`src/rtl/rr_scoreboard_pkg.sv`:
```
// Shared codes for the register-read issue scoreboard.
// FSM encodings and register-index constants.
package rr_scoreboard_pkg;

    typedef enum logic {
        SB_RUN   = 1'b0,
        SB_DRAIN = 1'b1
    } sb_state_e;

    localparam int SB_REG_AW = 5;

    localparam logic [SB_REG_AW-1:0] SB_X0 = '0;

endpackage

```
`src/rtl/rr_scoreboard_issue.sv`:
```
// One-entry valid/ready issue register for rr_scoreboard.
// Loads on accept, holds while stalled, clears on consume or flush.
module rr_issue_reg
    import rr_scoreboard_pkg::*;
#(
    parameter int TAG_W  = 32,
    parameter int REG_AW = SB_REG_AW
) (
    input  logic              clock,
    input  logic              reset_n,
    input  logic              flush,
    input  logic              load,
    input  logic              iss_ready,
    input  logic [REG_AW-1:0] d_rs1,
    input  logic [REG_AW-1:0] d_rs2,
    input  logic [REG_AW-1:0] d_rd,
    input  logic              d_wr_rd,
    input  logic [TAG_W-1:0]  d_tag,
    output logic              iss_valid,
    output logic [REG_AW-1:0] iss_rs1,
    output logic [REG_AW-1:0] iss_rs2,
    output logic [REG_AW-1:0] iss_rd,
    output logic              iss_wr_rd,
    output logic [TAG_W-1:0]  iss_tag
);

    always_ff @(posedge clock or negedge reset_n) begin
        if (!reset_n) begin
            iss_valid <= 1'b0;
            iss_rs1   <= '0;
            iss_rs2   <= '0;
            iss_rd    <= '0;
            iss_wr_rd <= 1'b0;
            iss_tag   <= '0;
        end else if (flush) begin
            iss_valid <= 1'b0;
        end else if (load) begin
            iss_valid <= 1'b1;
            iss_rs1   <= d_rs1;
            iss_rs2   <= d_rs2;
            iss_rd    <= d_rd;
            iss_wr_rd <= d_wr_rd;
            iss_tag   <= d_tag;
        end else if (iss_ready) begin
            iss_valid <= 1'b0;
        end
    end

endmodule

```
`src/rtl/rr_scoreboard.sv`:
```
// Issue controller: busy scoreboard, RAW/WAW stall, fence drain.
// Optional RR_SB_PERF_EN adds stall_cycles/fence_cycles counters.
module rr_scoreboard
    import rr_scoreboard_pkg::*;
#(
    parameter int TAG_W  = 32,
    parameter int REG_AW = SB_REG_AW
) (
    input  logic                 clock,
    input  logic                 reset_n,
    input  logic                 flush,
    input  logic                 dec_valid,
    output logic                 dec_ready,
    input  logic [REG_AW-1:0]    dec_rs1,
    input  logic [REG_AW-1:0]    dec_rs2,
    input  logic [REG_AW-1:0]    dec_rd,
    input  logic                 dec_use_rs1,
    input  logic                 dec_use_rs2,
    input  logic                 dec_wr_rd,
    input  logic                 dec_fence,
    input  logic [TAG_W-1:0]     dec_tag,
    output logic                 iss_valid,
    input  logic                 iss_ready,
    output logic [REG_AW-1:0]    iss_rs1,
    output logic [REG_AW-1:0]    iss_rs2,
    output logic [REG_AW-1:0]    iss_rd,
    output logic                 iss_wr_rd,
    output logic [TAG_W-1:0]     iss_tag,
    input  logic                 wb_valid,
    input  logic [REG_AW-1:0]    wb_rd,
    output logic [2**REG_AW-1:0] busy_mask
`ifdef RR_SB_PERF_EN
    ,
    output logic [31:0]          stall_cycles,
    output logic [31:0]          fence_cycles
`endif
);

    localparam int NREG = 2**REG_AW;

    sb_state_e         state;
    logic [NREG-1:0]   busy_eff;
    logic [NREG-1:0]   busy_nxt;
    logic              hazard;
    logic              out_free;
    logic              acc_fence;
    logic              acc_plain;
    logic              accept;

    // A writeback landing this cycle already frees its register.
    always_comb begin
        busy_eff = busy_mask;
        if (wb_valid) busy_eff[wb_rd] = 1'b0;
    end

    assign hazard = (dec_use_rs1 & busy_eff[dec_rs1])
                  | (dec_use_rs2 & busy_eff[dec_rs2])
                  | (dec_wr_rd   & busy_eff[dec_rd]);

    assign out_free  = !iss_valid | iss_ready;
    assign acc_fence = dec_valid & dec_fence & (busy_eff == '0)
                     & out_free & !flush;
    assign acc_plain = dec_valid & !dec_fence & !hazard & out_free
                     & !flush & (state == SB_RUN);
    assign accept    = acc_fence | acc_plain;
    assign dec_ready = accept;

    always_comb begin
        busy_nxt = busy_eff;
        if (accept && dec_wr_rd && dec_rd != SB_X0[REG_AW-1:0])
            busy_nxt[dec_rd] = 1'b1;
        busy_nxt[0] = 1'b0;
    end

    always_ff @(posedge clock or negedge reset_n) begin
        if (!reset_n) begin
            busy_mask <= '0;
        end else if (flush) begin
            busy_mask <= '0;
        end else begin
            busy_mask <= busy_nxt;
        end
    end

    always_ff @(posedge clock or negedge reset_n) begin
        if (!reset_n) begin
            state <= SB_RUN;
        end else if (flush) begin
            state <= SB_RUN;
        end else begin
            case (state)
                SB_RUN:
                    if (dec_valid && dec_fence && !acc_fence)
                        state <= SB_DRAIN;
                SB_DRAIN:
                    if (acc_fence) state <= SB_RUN;
                default: state <= SB_RUN;
            endcase
        end
    end

    rr_issue_reg #(
        .TAG_W  (TAG_W),
        .REG_AW (REG_AW)
    ) u_issue (
        .clock     (clock),
        .reset_n   (reset_n),
        .flush     (flush),
        .load      (accept),
        .iss_ready (iss_ready),
        .d_rs1     (dec_rs1),
        .d_rs2     (dec_rs2),
        .d_rd      (dec_rd),
        .d_wr_rd   (dec_wr_rd),
        .d_tag     (dec_tag),
        .iss_valid (iss_valid),
        .iss_rs1   (iss_rs1),
        .iss_rs2   (iss_rs2),
        .iss_rd    (iss_rd),
        .iss_wr_rd (iss_wr_rd),
        .iss_tag   (iss_tag)
    );

`ifdef RR_SB_PERF_EN
    // Counters survive flush so they measure whole-run behaviour.
    always_ff @(posedge clock or negedge reset_n) begin
        if (!reset_n) begin
            stall_cycles <= '0;
            fence_cycles <= '0;
        end else begin
            if (dec_valid && !dec_ready && !flush)
                stall_cycles <= stall_cycles + 32'd1;
            if (state == SB_DRAIN)
                fence_cycles <= fence_cycles + 32'd1;
        end
    end
`endif

endmodule

```
`config.mk`:
```
export PLATFORM = ihp-sg13g2
export DESIGN_NAME = rr_scoreboard
export DESIGN_NICKNAME = d
export VERILOG_FILES = /design/src/rtl/rr_scoreboard_pkg.sv /design/src/rtl/rr_scoreboard_issue.sv /design/src/rtl/rr_scoreboard.sv
export SDC_FILE = /design/constraint.sdc
export NUM_CORES = 1
export LEC_CHECK = 0
export BUFFER_PORTS_ARGS = -buffer_cell sg13g2_buf_2
export CORE_UTILIZATION = 55
export DETAILED_ROUTE_END_ITERATION = 6
export PLACE_DENSITY = 0.84
export SYNTH_ARGS = -nofsm -noshare
export SYNTH_HDL_FRONTEND = slang
export SYNTH_HIERARCHICAL = 1
export SYNTH_SLANG_ARGS = --single-unit
```
`constraint.sdc`:
```
create_clock -name clock -period 5.2 [get_ports clock]
set_input_delay 0.78 -clock clock [delete_from_list [all_inputs] [get_ports clock]]
set_output_delay 0.78 -clock clock [all_outputs]
set_load 0.02 [all_outputs]
```
* Yosys cells after proc, flatten, opt, wreduce, memory -nomap -nowiden
Index checks and enable logic that the tools add are counted.
Widths: inputs -> output; s select.
** Storage, ports and cells
- Register bits after elaboration :: 82
- Input port bits :: 62
- Output and inout bits :: 82
** Operators by class
- Multiplexer cells :: 20
- Bitwise operators :: 21
- Magnitude comparators :: 6
- Reduce and logical (&&, ||, !) cells :: 15
** Operators with widths (count)
- $mux 32 :: 3
- $and 32x32->32 :: 1
- $logic_not 32->1 :: 1
- $not 32->32 :: 1
- $or 32x32->32 :: 1
- $lt 5x6->1 const B :: 4
- $bmux 1 s5 :: 3
- $and 1x1->1 :: 12
- $mux 1 :: 11
- $demux 1 s5 :: 2
- $ge 5x1->1 const B :: 2
- $logic_and 1x1->1 :: 6
- $logic_not 1->1 :: 5
- $reduce_bool 5->1 :: 1
- $or 1x1->1 :: 4
- $reduce_bool 3->1 :: 1
- $not 1->1 :: 2
- $pmux 1 s2 :: 1
- $reduce_and 2->1 :: 1

* Logic depth before layout (Yosys ltp)
Gate-level depths: netlist (run 1).
- Word-level depth :: 22
- Depth in mapped cells :: 14
- Depth with buffers taken out :: 10

* Modules after synthesis
The synthesis (run 1) kept the hierarchy.
** Modules (own cells, without submodules)
- rr_scoreboard :: seq. area each 1567.6 sq um, cells an instance 456, area each 5524.7 sq um, times used 1
- rr_issue_reg :: seq. area each 2400.5 sq um, cells an instance 106, area each 3396.6 sq um, times used 1

* Worst setup path after synthesis (run 1)
OpenSTA, ideal clock, no wires.
- Path type :: input -> output
- Start point :: input wb_rd[4]
- End point :: output dec_ready
- Setup slack :: 2.452 ns
- Stages :: 9
- Buffers on the path :: 1
- Arrival :: 1.968 ns
- Cells stage by stage :: and4_1 > buf_1 > a21o_1 > or2_1 > nand3_1 > nor4_1 > nand4_1 > a221oi_1 > a21o_1
** On the way
- Word-level cells in the longest chain between the ends :: 18
- Elaborated cells between the ends (all ways) :: 29
** RTL lines
- start, declared :: line rr_scoreboard.sv:30 : input logic [REG_AW-1:0] wb_rd,
- $lt 5x6->1 (not written as such) or $ge 5x1->1 (tied branches) :: line rr_scoreboard.sv:53 : if (wb_valid) busy_eff[wb_rd] = 1'b0;
- $logic_and 1x1->1 (not written as such) :: line rr_scoreboard.sv:53
- $mux 1 (not written as such) :: line rr_scoreboard.sv:53
- $demux 1 s5 (*) :: line rr_scoreboard.sv:53
- $not 32->32 (no line) (*)
- $and 32x32->32 (no line) (*)
- $mux 32 (*) :: line rr_scoreboard.sv:53
- $bmux 1 s5, on equally long branches :: line rr_scoreboard.sv:56, rr_scoreboard.sv:57
- $mux 1, on equally long branches :: line rr_scoreboard.sv:56, rr_scoreboard.sv:57
- $and 1x1->1, on equally long branches :: line rr_scoreboard.sv:56, rr_scoreboard.sv:57
- $or 1x1->1 :: line rr_scoreboard.sv:57 : | (dec_use_rs2 & busy_eff[dec_rs2])
- $or 1x1->1 :: line rr_scoreboard.sv:58 : | (dec_wr_rd & busy_eff[dec_rd]);
- $logic_not 1->1 :: line rr_scoreboard.sv:63 : assign acc_plain = dec_valid & !dec_fence & !hazard & out_free
- $and 1x1->1 (2 in series) :: line rr_scoreboard.sv:63
- $and 1x1->1 (2 in series) :: line rr_scoreboard.sv:64 : & !flush & (state == SB_RUN);
- $or 1x1->1 (*) :: line rr_scoreboard.sv:65 : assign accept = acc_fence | acc_plain;
- end, declared :: line rr_scoreboard.sv:13 : output logic dec_ready,
Every way passes the cells marked *; elsewhere a longest branch is shown, timed or not. The select of a mux whose other input is x is not followed.

* Final worst setup path (run 1)
- Start point :: input wb_rd[1]
- End point :: output dec_ready
Same word-level chain as after synthesis.

==> run metrics, run 1 <==
Post-CTS Hold Buffers 0; Layout area overhead 18.57%; Placed Area 10100 um2; setup TNS 0 ps; Cell Chain, Critical Path buf_2 -> buf_1 -> and2_1 -> nand3_1 -> nand4_1 -> o21ai_1 -> nor4_1 -> nand4_1 -> a221oi_1 -> a21o_1 -> buf_2; CTS sink count 81; Avg Synthesized Cell Area 15.87 um2; Crit Path Max Fanout 8; Port Buffers 142; Worst path slowest cell nor4_1; vias in the first global route 4932; pin count of the biggest net entering global routing 17; Pwr Total 1.767 mW; pre-CTS setup slack 1691 ps; static leakage 389.8 nW; setup slack after layout 1772 ps; Clock Tree Buf Depth 2; drt total wl 23210 um; commonest non-fill, non-tap cell in the layout buf_2; Std-Cell Rows 33; postcts setup bufs 0; Metal3 Wirelength 9701 um; post-synth design cell area 8921 um2; CP Capture Type output port; Core Region 15810 um2; max-fanout violation count 1; final worst path period share 65.92%; highest clock rate 291.7 MHz; clk root buf buf_4; die area 26360 um2; final non-filler cell area 10580 um2; routed vias 5053; failing checks max-fanout violations; Tapcells 0; Pwr Density 167.1 nW/um2; MaxCap Viol Count 0; initial antenna violation count 0; status finished, violations left; Clock Skew 8.760 ps; Tightest Hold Check Type flop to flop; RSZ-0062 raised after global routing no; worst-margin pin slew 389.8 ps; Clk Latency, worst-skew pair 340 ps; Peak VDD IR 3.070 mV; synth unique cells 33; most frequent cells in the layout buf_2 (142), dfrbpq_1 (81), nand2_1 (67); diode count 0; Crit path arrival time 2650 ps; Metal4 WL 1879 um; IO Count 144; Ys Warns 4; Final ANT Viol Nets 0; Initial DRC Count 571; Starting Density 56.44%; TritonRoute pass-1 iters 5; crit path kind input pin to output port; Overall Global Routing Usage 11.72%; Mapped Nets 624; first-pass GRT wire length 35040 um; clk slew on worst S/H paths 30 ps; Hold Worst Slack 300.7 ps; final period demand of the worst path 3428 ps; # setup viols final 0; Metal2 WL 11360 um; Largest stage delay, worst path 260 ps; CTS tree done; TritonCTS Buffers 17; Final nets 790; share of layout cells above drive strength 1 22.13%; Slew HR 84.45%; Die Y 162.4 um; Synth Instances 562; Critical Path Source Type input pin; post-cts resize count 0; Pins Over Slew Limit 0; GR Overflow Total 0; flops & latches, synth 81; # H-tree levels 4; Via density 6.819; die width 162.4 um; DRC violations left 0; Critical Path RT 4420 ps; gpl congestion 0.5681; HPWL after DPL 18790 um; final hold vios 0; routed len/inst 31.32 um; sequential area share after synthesis 44.48%
-- path summary, 6_finish.rpt --
path,start,end,cells after the start,slack (ps)
min in group asynchronous,reset_n,u_issue/iss_rd[3],1,660
max,wb_rd[1],dec_ready,11,1770
min reg2reg,state,state,2,300
max in group asynchronous,reset_n,busy_mask[31],4,3720
min,state,state,2,300
max reg2reg,busy_mask[31],u_issue/iss_tag[26],12,2850
-- critical path: cells and delay by family --
kind	cells	cell delay (ps)
buffers and inverters	3	370
AND/OR/NAND/NOR	5	980
AO/OA/AOI/OAI	3	500
-- metal layers --
metal   up-vias  share of wire, %  global-route usage (%)
Metal4       27               8.1                  0.6704
Metal2     2296                49                   29.55
Metal1     2397                 -                       -
Metal5        -               1.2                 0.08092
Metal3      333                42                   17.94
-- Yosys cell counts (all sizes together) --
cell	number	share of area (%)
or2	21	2.1
mux4	2	0.85
nor4	6	0.85
nand2	67	5.5
nor3	10	1.0
or4	1	0.16
nand3	48	4.9
nand2b	23	2.3
xnor2	1	0.16
and4	2	0.33
a21oi	20	2.0
nor2b	14	1.5
dfrbpq	81	44
a21o	4	0.57
nor2	20	1.7
a22oi	5	0.61
buf	44	5.2
and2	18	1.8
a221oi	11	1.8
o21ai	59	6.0
tielo	1	0.081
nand3b	5	0.71
xor2	2	0.33
mux2	49	10
and3	5	0.71
nand4	28	3.4
inv	15	0.92
-- power by group --
group          total, mW  internal [mW]  switching [mW]
clock network      0.419          0.241           0.178
logic              0.320          0.146           0.174
registers           1.03          0.990          0.0387
total               1.77           1.38           0.390
-- state kept, by name (all words and copies together) (netlist names) --
signal             cells
u_issue/iss_tag       32
busy_mask             31
u_issue/iss_rd         5
u_issue/iss_rs1        5
u_issue/iss_rs2        5
state                  1
u_issue/iss_valid      1
u_issue/iss_wr_rd      1
-- final cells by class --
type                    instances  area, um2
clock inverters                15      81.65
fillers                       793       5229
clock buffers                  17      391.9
multi-input cells             421       4404
inverters                      15      81.65
tie cells                       1      7.258
repair buffers                191       1644
flip-flops and latches         81       3968
-- cell families after synthesis --
kind of cell    count (synthesis)  share of synthesized area (%)
mux                            51                          10.82
buf+inv                        59                          6.081
simple gates                  268                          27.05
other cells                     1                        0.08135
flops                          81                          44.48
xor+xnor                        3                         0.4881
compound gates                 99                          11.00
-- per-stage QoR --
stage	util (%)	cells
after floorplan	-	562
after global placement	63.92	709
after detailed placement	63.92	709
after CTS	66.92	741
after global routing	66.92	741
final	66.92	741
Note: power is estimated with default switching activity, not from simulation.
==> run 2: changes to the inputs <==
--- a/config.mk
+++ b/config.mk
@@ -6,9 +6,9 @@
 export NUM_CORES = 1
 export LEC_CHECK = 0
 export BUFFER_PORTS_ARGS = -buffer_cell sg13g2_buf_2
-export CORE_UTILIZATION = 55
+export CORE_UTILIZATION = 54
 export DETAILED_ROUTE_END_ITERATION = 6
-export PLACE_DENSITY = 0.84
+export PLACE_DENSITY = 0.83
 export SYNTH_ARGS = -nofsm -noshare
 export SYNTH_HDL_FRONTEND = slang
 export SYNTH_HIERARCHICAL = 1
==> constraint.sdc (replaced) <==
create_clock -name clock -period 3.38 [get_ports clock]
set_input_delay 0.507 -clock clock [delete_from_list [all_inputs] [get_ports clock]]
set_output_delay 0.507 -clock clock [all_outputs]
set_load 0.02 [all_outputs]
==> run 2 against run 1 <==
Effect of this change:
- the flow still finishes with violations (max-fanout violations)
- via count rose by 1.1%
- non-clock buffer count rose by 5
- worst hold slack improved by 16 ps
- utilization fell by 0.41 points
- critical path depth did not move
- cell count rose by 0.67%
- global-route usage barely moved
- wire length rose by 1.2%
- die area rose by 1.5%
- clock skew fell by 4.5 ps
- register-to-register slack got worse by 1500 ps
==> run metrics, run 2 (synthesis results as in run 1) <==
gpl congestion 0.5634 (was 0.5681); CTS sink count 81 (unchanged); pin count of the biggest net entering global routing 17 (unchanged); Final nets 795 (was 790); routed len/inst 31.50 um (was 31.32 um); FF-to-FF path depth 12 (unchanged); initial antenna violation count 0 (unchanged); Pwr Total 2.717 mW (was 1.767 mW); Std-Cell Rows 33 (unchanged); WHS Endpoint u_issue/iss_tag[21] (was state); final period demand of the worst path 2853 ps; hold wc startpoint u_issue/iss_tag[21] (was state); crit path kind input pin to output port (unchanged); clk slew on worst S/H paths 30 ps (about the same); commonest non-fill, non-tap cell in the layout buf_2 (unchanged); count of non-filler cells in the finished layout 746 (was 741); Die Y 163.5 um (was 162.4 um); TritonRoute pass-1 iters 7 (was 5); placed cell count 714 (was 709); die area 26740 um2 (was 26360 um2); hold depth 1 (was 2); Core Region 15990 um2 (was 15810 um2); DRC violations left 0 (unchanged); failing checks max-fanout violations (unchanged); Port Buffers 142 (unchanged); share of layout cells above drive strength 1 22.25% (was 22.13%); MaxCap Viol Count 0 (unchanged); Initial DRC Count 583 (was 571); Via density 6.847 (was 6.819); Crit Path Max Fanout 8 (unchanged); IO Count 144 (unchanged); vias in the first global route 5084 (was 4932); CP Capture Type output port (unchanged); Critical Path RT 2870 ps (was 4420 ps); Overall Global Routing Usage 11.69% (was 11.72%); Final ANT Viol Nets 0 (unchanged); FF-to-FF Start busy_mask[31] (unchanged); max-fanout violation count 1 (unchanged); post-cts resize count 0 (unchanged); Biggest register u_issue/iss_tag (unchanged); final hold vios 0 (unchanged); status finished, violations left (unchanged); Worst R2R Setup Slack 1340 ps (was 2850 ps); reg-to-reg endpoint u_issue/iss_tag[16] (was u_issue/iss_tag[26]); drt total wl 23500 um (was 23210 um); RSZ-0062 raised after global routing no (unchanged); TritonCTS Buffers 17 (unchanged); Starting Density 55.81% (was 56.44%); GR Overflow Total 0 (unchanged); worst-margin pin slew 486.6 ps (was 389.8 ps); clk root buf buf_4 (unchanged); # fillers 807 (was 793); most frequent cells in the layout buf_2 (143), dfrbpq_1 (81), nand2_1 (67) (was buf_2 (142), dfrbpq_1 (81), nand2_1 (67)); Hold Worst Slack 316.5 ps (was 300.7 ps); routed vias 5108 (was 5053); Post-CTS Hold Buffers 0 (unchanged); Clk Latency, worst-skew pair 340 ps (about the same); Critical Path Source Type input pin (unchanged); CTS tree done (unchanged); Crit path arrival time 2350 ps (was 2650 ps); Top Registers u_issue/iss_tag: 32 flops, busy_mask: 31 flops (unchanged); Tightest Hold Check Type flop to flop (unchanged); postcts setup bufs 0 (unchanged); Slew HR 80.59% (was 84.45%); diode count 0 (unchanged); HPWL after DPL 18980 um (was 18790 um); first-pass GRT wire length 35110 um (was 35040 um); max reg flops 32 (unchanged); static leakage 395.0 nW (was 389.8 nW); Pwr Density 255.5 nW/um2 (was 167.1 nW/um2); Clock Skew 4.230 ps (was 8.760 ps); Clock Tree Buf Depth 2 (unchanged); Layout area overhead 19.18% (was 18.57%); final worst path period share 84.42%; Peak VDD IR 1.828 mV (was 3.070 mV); Tapcells 0 (unchanged); # setup viols final 0 (unchanged); setup TNS 0 ps (unchanged); Pins Over Slew Limit 0 (unchanged); highest clock rate 350.5 MHz; die width 163.5 um (was 162.4 um); # H-tree levels 4 (unchanged)
run 2: cell types whose count changed in the layout (fill, tap and decap cells not counted), sizes merged:
cell / previous run / this run
buf: 208 / 213
run 2: final cells by class:
cell class                 instances  area, um2  share of cell area, %
clock inverter                    15      81.65                 0.7679
clock buffer                      17      391.9                  3.686
multi-input combinational        421       4404                  41.42
timing repair buffer             196       1698                  15.97
inverter                          15      81.65                 0.7679
tie                                1      7.258                0.06826
sequential                        81       3968                  37.32
run 2: how the worst max path moves through the flow:
stage | from | endpoint | slack, ps | cells after the start
5_1_grt | wb_rd[1] | dec_ready | 410 | 11
6_report | wb_rd[1] | dec_ready | 530 | 11
3_3_place_gp | wb_rd[1] | u_issue/iss_tag[14] | 560 | 14
4_1_cts | wb_rd[1] | dec_ready | 610 | 11
3_5_place_dp | wb_rd[0] | u_issue/iss_tag[16] | 410 | 14
2_1_floorplan | wb_rd[4] | u_issue/iss_rd[0] | 1060 | 13
run 2: routing by layer:
metal / vias to the layer above / wire, um / GRT usage, %
Metal1: 2400 / - / -
Metal2: 2365 / 11420 / 28.99
Metal3: 322 / 9859 / 17.97
Metal4: 21 / 1986 / 0.9418
Metal5: - / 230 / 0.1347
run 2: power by group:
part	switching (mW)	total, mW	internal (mW)
sequential	0.0598	1.58	1.52
combinational	0.269	0.496	0.227
clock	0.269	0.639	0.370
total	0.597	2.72	2.12
run 2: per-stage QoR:
step | utilization [%] | setup slack (ps) | cell area (um2)
3_5_place_dp | 63.55 | 412.5 | 10160
3_3_place_gp | 63.55 | 555.7 | 10160
5_1_grt | 66.51 | 411.0 | 10630
4_1_cts | 66.51 | 605.5 | 10630
2_1_floorplan | - | 1058 | 8921
6_report | 66.51 | 526.6 | 10630
run 2: critical path, stage by stage:
cell and delay, ps:
buf_2 80, buf_1 170, and2_1 230, nand3_1 260, nand2_1 130, o21ai_1 90
nor4_1 230, nand4_1 150, a221oi_1 200, a21o_1 180, buf_2 120
